### src/rtl/demux_pkg.sv
// rtl/demux_pkg.sv - shared selects and channel depth for stream_demux_2 (macro STREAM_DEMUX_2_SKID_EN)
package demux_pkg;

  localparam logic SEL_OUT1 = 1'b0;
  localparam logic SEL_OUT2 = 1'b1;

`ifdef STREAM_DEMUX_2_SKID_EN
  localparam int CHAN_DEPTH = 2;
`else
  localparam int CHAN_DEPTH = 1;
`endif

endpackage

### src/rtl/stream_demux_2_chan.sv
// rtl/stream_demux_2_chan.sv - one output channel buffer of stream_demux_2 (macro STREAM_DEMUX_2_SKID_EN)
module stream_demux_2_chan
  import demux_pkg::*;
#(
  parameter int WIDTH = 32
) (
  input  logic             clk,
  input  logic             rst,
  input  logic             push,
  input  logic [WIDTH-1:0] push_data,
  output logic             can_accept,
  output logic [WIDTH-1:0] out_data,
  output logic             out_valid,
  input  logic             out_ready
);

  logic pop;

  assign pop = out_valid & out_ready;

`ifdef STREAM_DEMUX_2_SKID_EN

  // Two-entry ring: 1-bit pointers wrap naturally.
  logic [WIDTH-1:0] mem [2];
  logic             wr_ptr;
  logic             rd_ptr;
  logic [1:0]       count;

  // Ready comes from registered occupancy only, so no ready-to-ready path.
  assign can_accept = (count < 2'(CHAN_DEPTH));
  assign out_valid  = (count != 2'd0);
  assign out_data   = mem[rd_ptr];

  // Ring storage, pointers and occupancy update.
  always_ff @(posedge clk) begin
    if (rst) begin
      mem[0] <= '0;
      mem[1] <= '0;
      wr_ptr <= 1'b0;
      rd_ptr <= 1'b0;
      count  <= 2'd0;
    end else begin
      if (push) begin
        mem[wr_ptr] <= push_data;
        wr_ptr      <= ~wr_ptr;
      end
      if (pop) begin
        rd_ptr <= ~rd_ptr;
      end
      case ({push, pop})
        2'b10:   count <= count + 2'd1;
        2'b01:   count <= count - 2'd1;
        default: count <= count;
      endcase
    end
  end

`else

  // Single holding register; a full slot may refill in the cycle it drains.
  logic [WIDTH-1:0] data_q;
  logic             full_q;

  assign can_accept = ~full_q | out_ready;
  assign out_valid  = full_q;
  assign out_data   = data_q;

  // Holding register and occupancy flag update.
  always_ff @(posedge clk) begin
    if (rst) begin
      data_q <= '0;
      full_q <= 1'b0;
    end else begin
      if (push) begin
        data_q <= push_data;
      end
      if (push) begin
        full_q <= 1'b1;
      end else if (pop) begin
        full_q <= 1'b0;
      end
    end
  end

`endif

endmodule

### src/rtl/stream_demux_2.sv
// rtl/stream_demux_2.sv - 1-to-2 registered stream demultiplexer (macro STREAM_DEMUX_2_SKID_EN)
module stream_demux_2
  import demux_pkg::*;
#(
  parameter int WIDTH = 32
) (
  input  logic             clk,
  input  logic             rst,
  input  logic [WIDTH-1:0] in_data,
  input  logic             in_sel,
  input  logic             in_valid,
  output logic             in_ready,
  output logic [WIDTH-1:0] out1_data,
  output logic             out1_valid,
  input  logic             out1_ready,
  output logic [WIDTH-1:0] out2_data,
  output logic             out2_valid,
  input  logic             out2_ready
);

  logic can_accept1;
  logic can_accept2;
  logic push1;
  logic push2;
  logic in_xfer;

  // Ready looks only at the addressed channel, so a stalled channel never blocks the other.
  assign in_ready = ~rst & ((in_sel == SEL_OUT2) ? can_accept2 : can_accept1);
  assign in_xfer  = in_valid & in_ready;
  assign push1    = in_xfer & (in_sel == SEL_OUT1);
  assign push2    = in_xfer & (in_sel == SEL_OUT2);

  stream_demux_2_chan #(.WIDTH(WIDTH)) u_chan1 (
    .clk        (clk),
    .rst        (rst),
    .push       (push1),
    .push_data  (in_data),
    .can_accept (can_accept1),
    .out_data   (out1_data),
    .out_valid  (out1_valid),
    .out_ready  (out1_ready)
  );

  stream_demux_2_chan #(.WIDTH(WIDTH)) u_chan2 (
    .clk        (clk),
    .rst        (rst),
    .push       (push2),
    .push_data  (in_data),
    .can_accept (can_accept2),
    .out_data   (out2_data),
    .out_valid  (out2_valid),
    .out_ready  (out2_ready)
  );

endmodule

### config.mk
export PLATFORM = ihp-sg13g2
export DESIGN_NAME = stream_demux_2
export DESIGN_NICKNAME = d
export VERILOG_FILES = /design/src/rtl/demux_pkg.sv /design/src/rtl/stream_demux_2_chan.sv /design/src/rtl/stream_demux_2.sv
export SDC_FILE = /design/constraint.sdc
export NUM_CORES = 1
export LEC_CHECK = 0
export BUFFER_PORTS_ARGS = -buffer_cell sg13g2_buf_2
export CAP_MARGIN = 20
export CORE_MARGIN = 22
export CORE_UTILIZATION = 27
export CTS_BUF_LIST = sg13g2_buf_8 sg13g2_buf_16
export CTS_CLUSTER_DIAMETER = 80
export DETAILED_ROUTE_END_ITERATION = 10
export MAX_ROUTING_LAYER = Metal4
export SETUP_SLACK_MARGIN = 0.15
export SLEW_MARGIN = 20
export SYNTH_ARGS = -nofsm -noshare
export SYNTH_HDL_FRONTEND = slang
export SYNTH_HIERARCHICAL = 1
export SYNTH_SLANG_ARGS = --single-unit
### constraint.sdc
create_clock -name clk -period 2.65 [get_ports clk]
set_clock_uncertainty 0.15 [all_clocks]
set_input_delay 0.3975 -clock clk [delete_from_list [all_inputs] [get_ports clk]]
set_output_delay 0.3975 -clock clk [all_outputs]
set_load 0.005 [all_outputs]
# --- After elaboration in Yosys (flattened, before gate mapping) ---
# Cells that the tools add are included.
op_classes:
  muxes: 5
  reduce_logical: 2
  bitwise_logic: 12
op_table:
  columns: ["op", "n"]
  rows:
  - ["AND 1 bit", 6]
  - ["2-to-1 mux 1 bit", 5]
  - ["NOT 1 bit", 4]
  - ["nonzero test 2 bit", 2]
  - ["OR 1 bit", 2]
word_totals:
  elab_cells: 23
  ff_bits: 66
  out_inout_bits: 67

# --- Depth between registers and ports, before layout ---
# Gate-level depths: netlist (run 1).
logic_depth:
  depth_word: 7
  mapped_depth: 7
  depth_no_buf: 5

# --- By module ---
# The synthesis (run 1) kept the hierarchy.
by_module_without_submodules:
  columns: ["module", "area_each_um2", "n_inst", "seq_area_each_um2", "cells_per_inst"]
  rows:
  - ["stream_demux_2_chan", 2826.8, 2, 1616.6, 144]
  - ["stream_demux_2", 68.9, 1, 0.0, 6]

# --- Worst setup path after synthesis (run 1) ---
# Ideal clock, no wire load.
synth_path:
  kind: "input port to flip-flop"
  startpoint: "in out2_ready"
  endpoint: "reg u_chan2.data_q[10], in the netlist u_chan2/out_data[10]"
  n_path_buf: 2
  cell_stages: 7
  path_slack_ns: 1.347
  t_arrival_ns: 1.028
  cell_sequence: "nand2b_1 -> nand2_1 -> nor2_1 -> buf_16 -> buf_16 -> nand2b_1 -> a21oi_2"
synth_via:
  elab_chain_cells: 5
synth_lines:
  columns: ["element", "line", "rtl"]
  rows:
  - ["start: declaration", "stream_demux_2.sv:18", "input logic out2_ready"]
  - ["OR 1 bit", "stream_demux_2_chan.sv:64", "assign can_accept = ~full_q | out_ready;"]
  - ["2-to-1 mux 1 bit", "stream_demux_2.sv:28", "assign in_ready = ~rst & ((in_sel == SEL_OUT2) ? can_accept2 : can_accept1);"]
  - ["AND 1 bit", "stream_demux_2.sv:28", null]
  - ["AND 1 bit", "stream_demux_2.sv:29", "assign in_xfer = in_valid & in_ready;"]
  - ["AND 1 bit", "stream_demux_2.sv:31", "assign push2 = in_xfer & (in_sel == SEL_OUT2);"]
  - ["via push2", "stream_demux_2.sv:24", "logic push2;"]
  - ["end signal: assignment", "stream_demux_2_chan.sv:75", "data_q <= push_data;"]
  - ["end: declaration", "stream_demux_2_chan.sv:61", "logic [WIDTH-1:0] data_q;"]
# The timed path passes the listed nets, and every way through them passes these cells.
# A chain may end at the register's enable or synchronous reset.

# --- Final worst setup path (run 1) ---
layout_path:
  startpoint: "in rst"
  endpoint: "reg u_chan2.data_q[14], in the netlist u_chan2/out_data[14]"
layout_via:
  elab_chain_cells: 4
layout_lines:
  columns: ["element", "line", "rtl"]
  rows:
  - ["start: declaration", "stream_demux_2.sv:8", "input logic rst,"]
  - ["NOT 1 bit", "stream_demux_2.sv:28", null]
  - ["AND 1 bit", "stream_demux_2.sv:28", null]
  - ["AND 1 bit", "stream_demux_2.sv:29", null]
  - ["AND 1 bit", "stream_demux_2.sv:31", null]
# Parallel ways exist; a longest one is shown, timed or not.

==> results of run 1 <==
power groups by stage:
stage | Combinational [uW] | Sequential (uW) | Clock, uW
2_1_floorplan | 92.5 | 1410 | 0
6_report | 137 | 1400 | 1300
4_1_cts | 139 | 1400 | 1340
3_3_place_gp | 136 | 1410 | 0
3_5_place_dp | 138 | 1410 | 0
5_1_grt | 154 | 1400 | 1380
worst min-delay path, cell delays in order:
cell            delay [ps]
sg13g2_buf_2            60
sg13g2_nand2_1          40
sg13g2_a21oi_1          50
stage by stage:
step	area, sq um	hold slack [ps]
finish	7700	143
global route	7700	120
CTS	7700	114
detailed placement	6880	147
global placement	6880	142
floorplan	6190	136
worst paths after layout:
kind | start | endpoint | slack (ps)
setup reg to reg | u_chan2/out_valid | u_chan2/out_data[1] | 1220
hold reg to reg | u_chan1/out_data[25] | u_chan1/out_data[25] | 150
setup / recovery | rst | u_chan2/out_data[14] | 1180
hold / removal | in_data[25] | u_chan1/out_data[25] | 140
kinds of logic after synthesis:
| family | share of synthesized area [%] |
|---|---|
| other | 0.254 |
| buffers and inverters | 9.19 |
| and+or+nand+nor | 19.5 |
| DFF | 56.5 |
| AOI/OAI and AO/OA | 14.5 |
cell type report:
| type | instances | area [sq um] | share of cell area [%] |
|---|---|---|---|
| sequential | 66 | 3230 | 42.0 |
| multi-input combinational | 202 | 1950 | 25.3 |
| timing repair buffer | 140 | 1200 | 15.6 |
| clock buffer | 17 | 749 | 9.73 |
| tie | 66 | 479 | 6.22 |
| clock inverter | 14 | 76.2 | 0.989 |
| inverter | 2 | 10.9 | 0.141 |
Yosys cell counts, drive strengths merged:
cell type  number
tiehi           2
buf            22
a21oi          67
nor2            2
inv             2
nand2          65
dfrbpq         66
nand2b         68
flip-flops by register name, indices dropped and copies added, names as in the netlist:
signal             count
u_chan1/out_valid      1
u_chan1/out_data      32
u_chan2/out_data      32
u_chan2/out_valid      1
metal layers:
layer	up-vias	wire length (microns)
Metal1	1343	-
Metal2	1029	6960
Metal3	2	5220
Metal4	0	2
Metal5	-	0
==> parameters.txt, run 1 <==
Parameter                              Value

Global route
  Vias in the first global route ... 2587
  Highest-utilization routing layer at the global route stage ... Metal2
  Global Route Metal2 Usage ... 11.5%
  Initial antenna violation count ... 0
  Global-route wire length before repair ... 18200 microns
  Metal3 demand-to-capacity share in global routing ... 7.53%
  Largest net degree at the start of global routing ... 17
  Gr ovfl total ... 0
  Global-route total usage across every layer ... 6.46%
  Metal4 track demand over resource ... 0%

Synthesis
  Sequential area share after synthesis ... 56.5%
  Share of the synthesized area in the top cell type ... 56.5%
  Mean instance size in the synthesized netlist ... 19.5 sq um
  Yosys Warn Count ... 5
  Cell taking the most area after synthesis ... sg13g2_dfrbpq_1
  Number of synthesized register bits ... 66
  Area of the mapped netlist ... 5720 sq um
  Top post-synthesis cells by area ... sg13g2_dfrbpq_1 56%, sg13g2_nand2b_1 10%, sg13g2_a21oi_2 10%
  Instance count of the mapped netlist ... 294
  Post-synth cell types ... 14

Clocking
  Count of H-tree levels built during CTS ... 4
  Post-CTS setup buffers ... 0
  Cell at the root of the clock tree ... sg13g2_buf_8
  Clock tree from TritonCTS ... built
  Total clock buffers created by CTS ... 17
  Number of gates resized after cts ... 0
  Bufs on Longest Clock Path ... 2
  Clock transition at the registers of the reported paths ... 30 ps
  Later-pin clock latency in the skew report ... 290 ps
  Number of hold buffers added after cts ... 0
  Clock Sinks ... 66

Power and ir drop
  Total Power Consumption ... 2840 uW
  Net switching component of the power ... 466 uW
  Sw Share ... 16.4%
  Maximum ir drop on the vdd rail ... 0.00441 V
  Power density over the cells ... 368 nW/um^2
  Cell-internal power ... 2370 uW
  Pleak ... 0.867 uW
  Gate power share ... 4.8%
  Power share of the clock group ... 45.8%
  Sequential share of power ... 49.3%

STA
  Shortest period the worst path allows ... 1470 ps
  Final sum of negative setup slack ... 0 ps
  Worst Tran Pin Value ... 261 ps
  Achievable clock frequency ... 679 MHz
  Max-slew violation count ... 0
  Final worst path period share ... 55.5%
  Final Worst Setup Slack ... 1180 ps
  Max-fanout violation count ... 1
  Number of endpoints with negative hold slack in the final report ... 0
  Final count of negative-setup-slack endpoints ... 0
  Worst slew margin relative to its limit ... 89.6%
  RSZ-0062 raised after global routing ... no

Place
  Worst slack at placement ... 849 ps
  Routability congestion estimate from global placement ... 0.674
  IO buf count ... 104
  Dpl cells ... 476
  Dpl hpwl ... 9600 microns

Status
  Result of the run ... finished with violations
  Violated checks ... fanout limit

Cells and area
  Most common cell after layout, fill and taps aside ... sg13g2_buf_2
  Highest-count cells in the layout ignoring fill and taps ... 104 x sg13g2_buf_2, 66 x sg13g2_nand2b_1, 66 x sg13g2_dfrbpq_1, 66 x sg13g2_tiehi, 65 x sg13g2_nand2_1
  Final cell count without fillers ... 507
  Number of antenna diodes ... 0
  Fill count ... 1360
  Fraction of final layout cells with drive strength greater than 1 ... 32.5%
  Total Nets Final ... 533
  Post-Route Utilization ... 36.9%
  Growth of design area from synthesis to finish ... 34.6%

Floorplan
  Core Footprint ... 20900 sq um
  Width of the die ... 190 microns
  Die Span Y ... 190 microns
  Overall die area ... 35900 sq um
  Cell Rows ... 38
  Tap cell count ... 0
  I/O pin cnt ... 105
  Initial standard-cell utilization of the core ... 27.4%

Setup path
  Critical path launch point type ... input pin
  Crit Path Category ... input pin to register
  Data arrival time of the critical path ... 1490 ps
  Cell family contributing the most delay on the critical path ... buffers and inverters
  CP endpoint kind ... register
  Required time of the critical path ... 2660 ps
  Worst path bufs/invs ... 6
  Cell with the largest stage delay on the worst path ... sg13g2_buf_1
  Maximum fanout count along the critical path ... 8
  Worst path max stage delay ... 220 ps
  Cells along the critical path ... buf_2, buf_1, buf_1, buf_1, buf_1, buf_1, a21oi_2
  Worst path depth ... 7
  Count of cells along the worst register-to-register path ... 7
  Cell seen most often among critical-path stages ... sg13g2_buf_1

Routing
  Post-detailed-route wirelength per cell ... 24.0 microns
  Initial drt markers ... 95
  Routed via count divided by cell count ... 4.68
  Drt pass-1 iters ... 4
  Routed Wire Length ... 12200 microns
  Drt drc ... 0
  Routed via count ... 2374
  ANT nets after route ... 0

Worst hold path
  Cells on Worst Hold Path ... 3
  Worst hold path class ... input pin to register

Run
  Number of max-cap violations ... 0
(Power assumes the default switching activity.)
==> run 2, diff against run 1 <==
Clock period 2.65 ns to 1.33 ns, I/O delays scaled along.
==> run 2 against run 1 <==
Compared with the run above: the run still ends with fanout limit unresolved; critical path depth is 1 higher; total power grew 100%; register-to-register slack got worse by 1000 ps; worst setup slack got worse by 990 ps; global-route usage grew 0.31 points; utilization grew 3.3 points; first-iteration DRC count fell by 4.2%; design area increased by 8.8%; sequential power rose by 99%; critical path type is now register to register; critical endpoint is now u_chan1/out_data[3]; largest cell class unchanged; largest power group unchanged.
==> parameters.txt, run 2 (synthesized netlist as in run 1, its figures left out) <==
Parameter                              Value

Setup path
  Crit Path Category ... register to register (was input pin to register)
  Count of cells along the worst register-to-register path ... 8 (was 7)
  Reg2reg start ... u_chan1/out_valid (was u_chan2/out_valid)
  Cell with the largest stage delay on the worst path ... sg13g2_dfrbpq_2 (was sg13g2_buf_1)
  Data arrival time of the critical path ... 1150 ps (was 1490 ps)
  Worst path max stage delay ... 180 ps (was 220 ps)
  Cell seen most often among critical-path stages ... sg13g2_nand2b_1 (was sg13g2_buf_1)
  Cell family contributing the most delay on the critical path ... simple AND/OR/NAND/NOR gates (was buffers and inverters)
  Worst path depth ... 8 (was 7)
  CP endpoint kind ... register (unchanged)
  Cells along the critical path ... nand2b_1, nand2b_2, nor2_2, buf_8, buf_2, buf_1, nand2b_1, a21oi_2 (was buf_2, buf_1, buf_1, buf_1, buf_1, buf_1, a21oi_2)
  Maximum fanout count along the critical path ... 5 (was 8)
  Endpoint of the lowest-slack register-to-register path ... u_chan1/out_data[3] (was u_chan2/out_data[1])
  Critical path launch point type ... register (was input pin)
  Register-to-Register Setup Slack ... 190 ps (was 1220 ps)
  Required time of the critical path ... 1340 ps (was 2660 ps)
  Worst path bufs/invs ... 3 (was 6)

Routing
  Sum of Metal4 wire segment lengths after detailed routing ... 25 microns (was 2 microns)
  Initial drt markers ... 91 (was 95)
  Routed via count divided by cell count ... 4.70 (was 4.68)
  Drt drc ... 0 (unchanged)
  Post-detailed-route wirelength per cell ... 23.2 microns (was 24.0 microns)
  Drt pass-1 iters ... 4 (unchanged)
  Metal3 routed WL ... 5390 microns (was 5220 microns)
  Routed via count ... 2556 (was 2374)
  ANT nets after route ... 0 (unchanged)
  Wire length the detailed router placed on Metal2 ... 7190 microns (was 6960 microns)
  Routed Wire Length ... 12600 microns (was 12200 microns)

Power and ir drop
  Power share of the clock group ... 45.1% (was 45.8%)
  Maximum ir drop on the vdd rail ... 0.00554 V (was 0.00441 V)
  Sw Share ... 16.2% (was 16.4%)
  Cell-internal power ... 4790 uW (was 2370 uW)
  Sequential share of power ... 48.8% (was 49.3%)
  Power density over the cells ... 682 nW/um^2 (was 368 nW/um^2)
  Pleak ... 0.844 uW (was 0.867 uW)
  Gate power share ... 6.1% (was 4.8%)
  Net switching component of the power ... 927 uW (was 466 uW)

Place
  Dpl hpwl ... 9790 microns (was 9600 microns)
  IO buf count ... 104 (unchanged)
  DP Area ... 6920 sq um (was 6880 sq um)
  Routability congestion estimate from global placement ... 0.681 (was 0.674)

Clocking
  Cell at the root of the clock tree ... sg13g2_buf_8 (unchanged)
  Clock tree from TritonCTS ... built (unchanged)
  Later-pin clock latency in the skew report ... 290 ps (about the same)
  Clock Sinks ... 66 (unchanged)
  Total clock buffers created by CTS ... 17 (unchanged)
  Clock transition at the registers of the reported paths ... 30 ps (about the same)
  Bufs on Longest Clock Path ... 2 (unchanged)
  Count of H-tree levels built during CTS ... 4 (unchanged)

Worst hold path
  WHS Endpoint ... u_chan2/out_data[5] (was u_chan1/out_data[25])
  Worst min-delay path startpoint ... rst (was in_data[25])
  Cells on Worst Hold Path ... 3 (unchanged)
  Worst hold path class ... input pin to register (unchanged)

Floorplan
  Width of the die ... 190 microns (unchanged)
  Core Footprint ... 20900 sq um (unchanged)
  I/O pin cnt ... 105 (unchanged)
  Tap cell count ... 0 (unchanged)
  Overall die area ... 35900 sq um (unchanged)
  Initial standard-cell utilization of the core ... 27.4% (unchanged)
  Cell Rows ... 38 (unchanged)
  Die Span Y ... 190 microns (unchanged)

STA
  Worst Tran Pin Value ... 254 ps (was 261 ps)
  Worst slew margin relative to its limit ... 89.9% (was 89.6%)
  Shortest period the worst path allows ... 1140 ps
  Final worst path period share ... 85.7%
  Final count of negative-setup-slack endpoints ... 0 (unchanged)
  Achievable clock frequency ... 878 MHz
  RSZ-0062 raised after global routing ... yes (was no)
  Max-slew violation count ... 0 (unchanged)
  Number of endpoints with negative hold slack in the final report ... 0 (unchanged)
  Max-fanout violation count ... 1 (unchanged)

Status
  Result of the run ... finished with violations (unchanged)
  Violated checks ... fanout limit (unchanged)

Global route
  Global-route wire length before repair ... 19200 microns (was 18200 microns)
  Global-route total usage across every layer ... 6.77% (was 6.46%)
  Largest net degree at the start of global routing ... 17 (unchanged)
  Vias in the first global route ... 2826 (was 2587)
  Gr ovfl total ... 0 (unchanged)
  Initial antenna violation count ... 0 (unchanged)

Cells and area
  Post-route cell area ... 8380 sq um (was 7700 sq um)
  Fraction of final layout cells with drive strength greater than 1 ... 34.4% (was 32.5%)
  Post-Route Utilization ... 40.1% (was 36.9%)
  Fill count ... 1286 (was 1360)
  Total Nets Final ... 570 (was 533)
  Number of antenna diodes ... 0 (unchanged)
  Most common cell after layout, fill and taps aside ... sg13g2_buf_2 (unchanged)
  Growth of design area from synthesis to finish ... 46.5% (was 34.6%)
  Highest-count cells in the layout ignoring fill and taps ... 117 x sg13g2_buf_2, 66 x sg13g2_nand2b_1, 66 x sg13g2_tiehi (was 104 x sg13g2_buf_2, 66 x sg13g2_nand2b_1, 66 x sg13g2_dfrbpq_1, 66 x sg13g2_tiehi, 65 x sg13g2_nand2_1)

Run
  Number of max-cap violations ... 0 (unchanged)
==> run 2: cell count changes in the layout (fill, tap and decap cells not counted), moves of 3 or more <==
cell,previous run,this run
sg13g2_buf_1,36,20
sg13g2_buf_4,0,3
sg13g2_buf_2,104,117
sg13g2_dlygate4sd3_1,0,34
sg13g2_buf_8,1,4
==> run 2: worst max-delay path by stage <==
stage	startpoint	endpoint	slack, ps
3_3_place_gp	out2_ready	u_chan2/out_data[16]	80
5_1_grt	u_chan1/out_valid	u_chan1/out_data[3]	140
3_5_place_dp	out1_ready	u_chan1/out_data[5]	-10
2_1_floorplan	out2_ready	u_chan2/out_data[10]	230
6_report	u_chan1/out_valid	u_chan1/out_data[3]	190
4_1_cts	u_chan2/out_valid	u_chan2/out_data[9]	160
==> run 2: per-layer routing <==
layer | part of all wire, % | up-vias | track usage [%]
Metal4 | 0.20 | 0 | 0
Metal1 | - | 1425 | -
Metal2 | 57 | 1125 | 12.4
Metal5 | 0 | - | -
Metal3 | 43 | 6 | 7.61
==> run 2: final cells by class <==
cell class / instances / area, sq um / area share (%)
clock buffers: 17 / 749 / 8.94
clock inverters: 14 / 76.2 / 0.909
inverters: 2 / 10.9 / 0.130
multi-input cells: 202 / 1960 / 23.3
flip-flops and latches: 66 / 3240 / 38.6
tie cells: 66 / 479 / 5.71
repair buffers: 177 / 1880 / 22.4
==> run 2: what timing repair did <==
action / CTS / global route
setup buffers: 1 / 3
pin swaps: 1 / 1
gates resized for setup: 2 / 11
hold buffers: 34 / 0
endpoints found under the hold margin: 66 / 0
setup endpoints to repair: 4 / 52
==> run 2: power groups by stage <==
| stage | registers, uW | clock network [uW] | logic [uW] |
|---|---|---|---|
| final | 2790 | 2580 | 351 |
| after global routing | 2790 | 2730 | 386 |
| after CTS | 2790 | 2650 | 344 |
| after detailed placement | 2810 | 0 | 283 |
| after global placement | 2810 | 0 | 278 |
| after floorplan | 2810 | 0 | 184 |
==> run 2: worst register-to-register path: stages, from the launching register on <==
cell and delay [ps]:
sg13g2_dfrbpq_2 180, sg13g2_nand2b_1 60, sg13g2_nand2b_2 70, sg13g2_nor2_2 120
sg13g2_buf_8 110, sg13g2_buf_2 80, sg13g2_buf_1 100, sg13g2_nand2b_1 90
sg13g2_a21oi_2 60
==> run 2: per-stage QoR <==
step	TNS, ps	hold slack [ps]	cells	power (uW)	setup slack [ps]
global route	0	125	544	5910	136
global placement	0	143	474	3090	79.5
CTS	0	88.6	541	5780	165
finish	0	104	544	5710	191
floorplan	0	136	358	2990	225
detailed placement	-18.4	146	475	3090	-14.0
==> run 3, diff against run 2 <==
--- a/config.mk
+++ b/config.mk
@@ -11,5 +11,5 @@
 export CORE_UTILIZATION = 27
 export CTS_BUF_LIST = sg13g2_buf_8 sg13g2_buf_16
-export CTS_CLUSTER_DIAMETER = 80
+export CTS_CLUSTER_DIAMETER = 50
 export DETAILED_ROUTE_END_ITERATION = 10
 export MAX_ROUTING_LAYER = Metal4
--- a/constraint.sdc
+++ b/constraint.sdc
@@ -3,3 +3,3 @@
 set_input_delay 0.1995 -clock clk [delete_from_list [all_inputs] [get_ports clk]]
 set_output_delay 0.1995 -clock clk [all_outputs]
-set_load 0.005 [all_outputs]
+set_load 0.05 [all_outputs]
==> run 3 against run 2 <==
Compared with the run above: maximum frequency shrank 2.2%; utilization grew 0.31 points; cell count shrank 0.18%; the run still ends with fanout limit unresolved; routed wire length shrank 0.86%; via count shrank 1.4%; non-clock buffer count shrank 1; design area grew 0.78%; critical path type is now register to primary output; global-route usage grew 0.053 points; critical path depth shrank 4; clock power is essentially flat; combinational power grew 32%; die area is the same.
==> parameters.txt, run 3 (synthesized netlist as in run 1, its figures left out) <==
Parameter                              Value

Status
  Result of the run ... finished with violations (unchanged)
  Violated checks ... fanout limit (unchanged)

Routing
  Drt pass-1 iters ... 4 (unchanged)
  Routed Wire Length ... 12500 microns (was 12600 microns)
  Post-detailed-route wirelength per cell ... 23.0 microns (was 23.2 microns)
  Routed via count ... 2519 (was 2556)
  Drt drc ... 0 (unchanged)
  ANT nets after route ... 0 (unchanged)
  Routed via count divided by cell count ... 4.64 (was 4.70)
  Initial drt markers ... 86 (was 91)

Global route
  Vias in the first global route ... 2849 (was 2826)
  Global-route wire length before repair ... 19400 microns (was 19200 microns)
  Largest net degree at the start of global routing ... 17 (unchanged)
  Gr ovfl total ... 0 (unchanged)
  Global-route total usage across every layer ... 6.82% (was 6.77%)
  Initial antenna violation count ... 0 (unchanged)

Cells and area
  Most common cell after layout, fill and taps aside ... sg13g2_buf_2 (unchanged)
  Final cell count without fillers ... 543 (was 544)
  Highest-count cells in the layout ignoring fill and taps ... 111 x sg13g2_buf_2, 66 x sg13g2_nand2b_1, 66 x sg13g2_tiehi (was 117 x sg13g2_buf_2, 66 x sg13g2_nand2b_1, 66 x sg13g2_tiehi)
  Growth of design area from synthesis to finish ... 47.6% (was 46.5%)
  Total Nets Final ... 569 (was 570)
  Fraction of final layout cells with drive strength greater than 1 ... 34.4% (about the same)
  Number of antenna diodes ... 0 (unchanged)

Setup path
  CP endpoint kind ... primary output (was register)
  Worst path max stage delay ... 180 ps (about the same)
  Count of cells along the worst register-to-register path ... 8 (unchanged)
  Critical path launch point type ... register (unchanged)
  Data arrival time of the critical path ... 820 ps (was 1150 ps)
  Required time of the critical path ... 980 ps (was 1340 ps)
  Reg2reg start ... u_chan1/out_valid (unchanged)
  Crit path launch ... u_chan1/out_valid (unchanged)
  Register-to-Register Setup Slack ... 210 ps (was 190 ps)
  Cell family contributing the most delay on the critical path ... flip-flops (was simple AND/OR/NAND/NOR gates)
  Cells along the critical path ... nand2b_1, nand2b_2, a21oi_2, buf_8 (was nand2b_1, nand2b_2, nor2_2, buf_8, buf_2, buf_1, nand2b_1, a21oi_2)
  Cell with the largest stage delay on the worst path ... sg13g2_dfrbpq_2 (unchanged)
  Endpoint of the lowest-slack register-to-register path ... u_chan1/out_data[12] (was u_chan1/out_data[3])
  Worst path bufs/invs ... 1 (was 3)
  Crit Path Category ... register to primary output (was register to register)
  Maximum fanout count along the critical path ... 2 (was 5)

Floorplan
  Die Span Y ... 190 microns (unchanged)
  I/O pin cnt ... 105 (unchanged)
  Width of the die ... 190 microns (unchanged)
  Initial standard-cell utilization of the core ... 27.4% (unchanged)
  Core Footprint ... 20900 sq um (unchanged)
  Cell Rows ... 38 (unchanged)
  Tap cell count ... 0 (unchanged)
  Overall die area ... 35900 sq um (unchanged)

STA
  Worst Tran Pin Value ... 255 ps (was 254 ps)
  Final worst path period share ... 87.6% (was 85.7%)
  Max-slew violation count ... 0 (unchanged)
  Worst slack on hold paths ... 29.8 ps (was 104 ps)
  Achievable clock frequency ... 859 MHz (was 878 MHz)
  Final sum of negative setup slack ... 0 ps (unchanged)
  Number of endpoints with negative hold slack in the final report ... 0 (unchanged)
  Worst slew margin relative to its limit ... 89.8% (was 89.9%)
  Max-fanout violation count ... 1 (unchanged)
  Shortest period the worst path allows ... 1160 ps (was 1140 ps)
  Final count of negative-setup-slack endpoints ... 0 (unchanged)
  RSZ-0062 raised after global routing ... yes (unchanged)
  Final Worst Setup Slack ... 165 ps (was 191 ps)

Clocking
  Cell at the root of the clock tree ... sg13g2_buf_8 (unchanged)
  Clock tree from TritonCTS ... built (unchanged)
  Count of H-tree levels built during CTS ... 4 (unchanged)
  Bufs on Longest Clock Path ... 2 (unchanged)
  Total clock buffers created by CTS ... 17 (unchanged)
  Later-pin clock latency in the skew report ... 290 ps (about the same)
  Clock Sinks ... 66 (unchanged)
  Clock transition at the registers of the reported paths ... 30 ps (about the same)

Worst hold path
  WHS Endpoint ... u_chan1/out_data[0] (was u_chan2/out_data[5])
  Worst hold path class ... input pin to register (unchanged)
  Cells on Worst Hold Path ... 3 (unchanged)
  Worst min-delay path startpoint ... rst (unchanged)

Place
  IO buf count ... 104 (unchanged)
  Dpl cells ... 475 (unchanged)
  Dpl hpwl ... 9700 microns (was 9790 microns)
  Routability congestion estimate from global placement ... 0.676 (was 0.681)
  Worst slack at placement ... 60.0 ps (was -14.0 ps)

Power and ir drop
  Power density over the cells ... 689 nW/um^2 (was 682 nW/um^2)
  Maximum ir drop on the vdd rail ... 0.00531 V (was 0.00554 V)
  Pleak ... 0.837 uW (was 0.844 uW)

Run
  Number of max-cap violations ... 0 (unchanged)
[run 3: worst max-delay path by stage]
stage | cells after the start | slack (ps) | endpoint
2_1_floorplan | 7 | 180 | u_chan2/out_data[10]
3_3_place_gp | 8 | 60 | u_chan1/out_data[16]
3_5_place_dp | 8 | 60 | u_chan1/out_data[7]
4_1_cts | 4 | 160 | in_ready
5_1_grt | 4 | 120 | in_ready
6_report | 4 | 170 | in_ready
[run 3: power by group]
| part | switching (uW) | internal (uW) | total, uW |
|---|---|---|---|
| clock | 744 | 1830 | 2570 |
| combinational | 261 | 202 | 463 |
| sequential | 20.5 | 2770 | 2790 |
[run 3: area by class of cell]
cell class | instances | area (sq um)
Fill cell | 1302 | 12400
Sequential cell | 66 | 3240
Multi-Input combinational cell | 202 | 1960
Timing Repair Buffer | 176 | 1940
Clock buffer | 17 | 749
Tie cell | 66 | 479
Clock inverter | 14 | 76.2
Inverter | 2 | 10.9
[run 3: what timing repair did]
item | 4_1_cts | 5_1_grt
endpoints found under the setup margin | 4 | 27
hold buffers | 34 | 0
pin swaps | 1 | 2
setup buffers | 0 | 3
gates resized for setup | 3 | 9
hold endpoints to repair | 66 | 0
gates cloned | 0 | 0
[run 3: tightest hold or removal path: stages]
cell and delay, ps:
sg13g2_buf_2 60, sg13g2_buf_2 130, sg13g2_a21oi_2 40
[run 3: through the flow]
stage	utilization (%)	total power (uW)	cell area, sq um
finish	40.4	5820	8450
global placement	33.5	3200	7000
floorplan	-	3100	6190
detailed placement	33.5	3210	7000
global route	40.4	6030	8450
CTS	40.2	5890	8400
[run 3: metal layers]
metal / track usage, % / wire, microns / vias to the layer above
Metal5: - / 0 / -
Metal4: 0 / 34 / 0
Metal3: 7.96 / 5480 / 10
Metal2: 12.2 / 6980 / 1089
Metal1: - / - / 1420
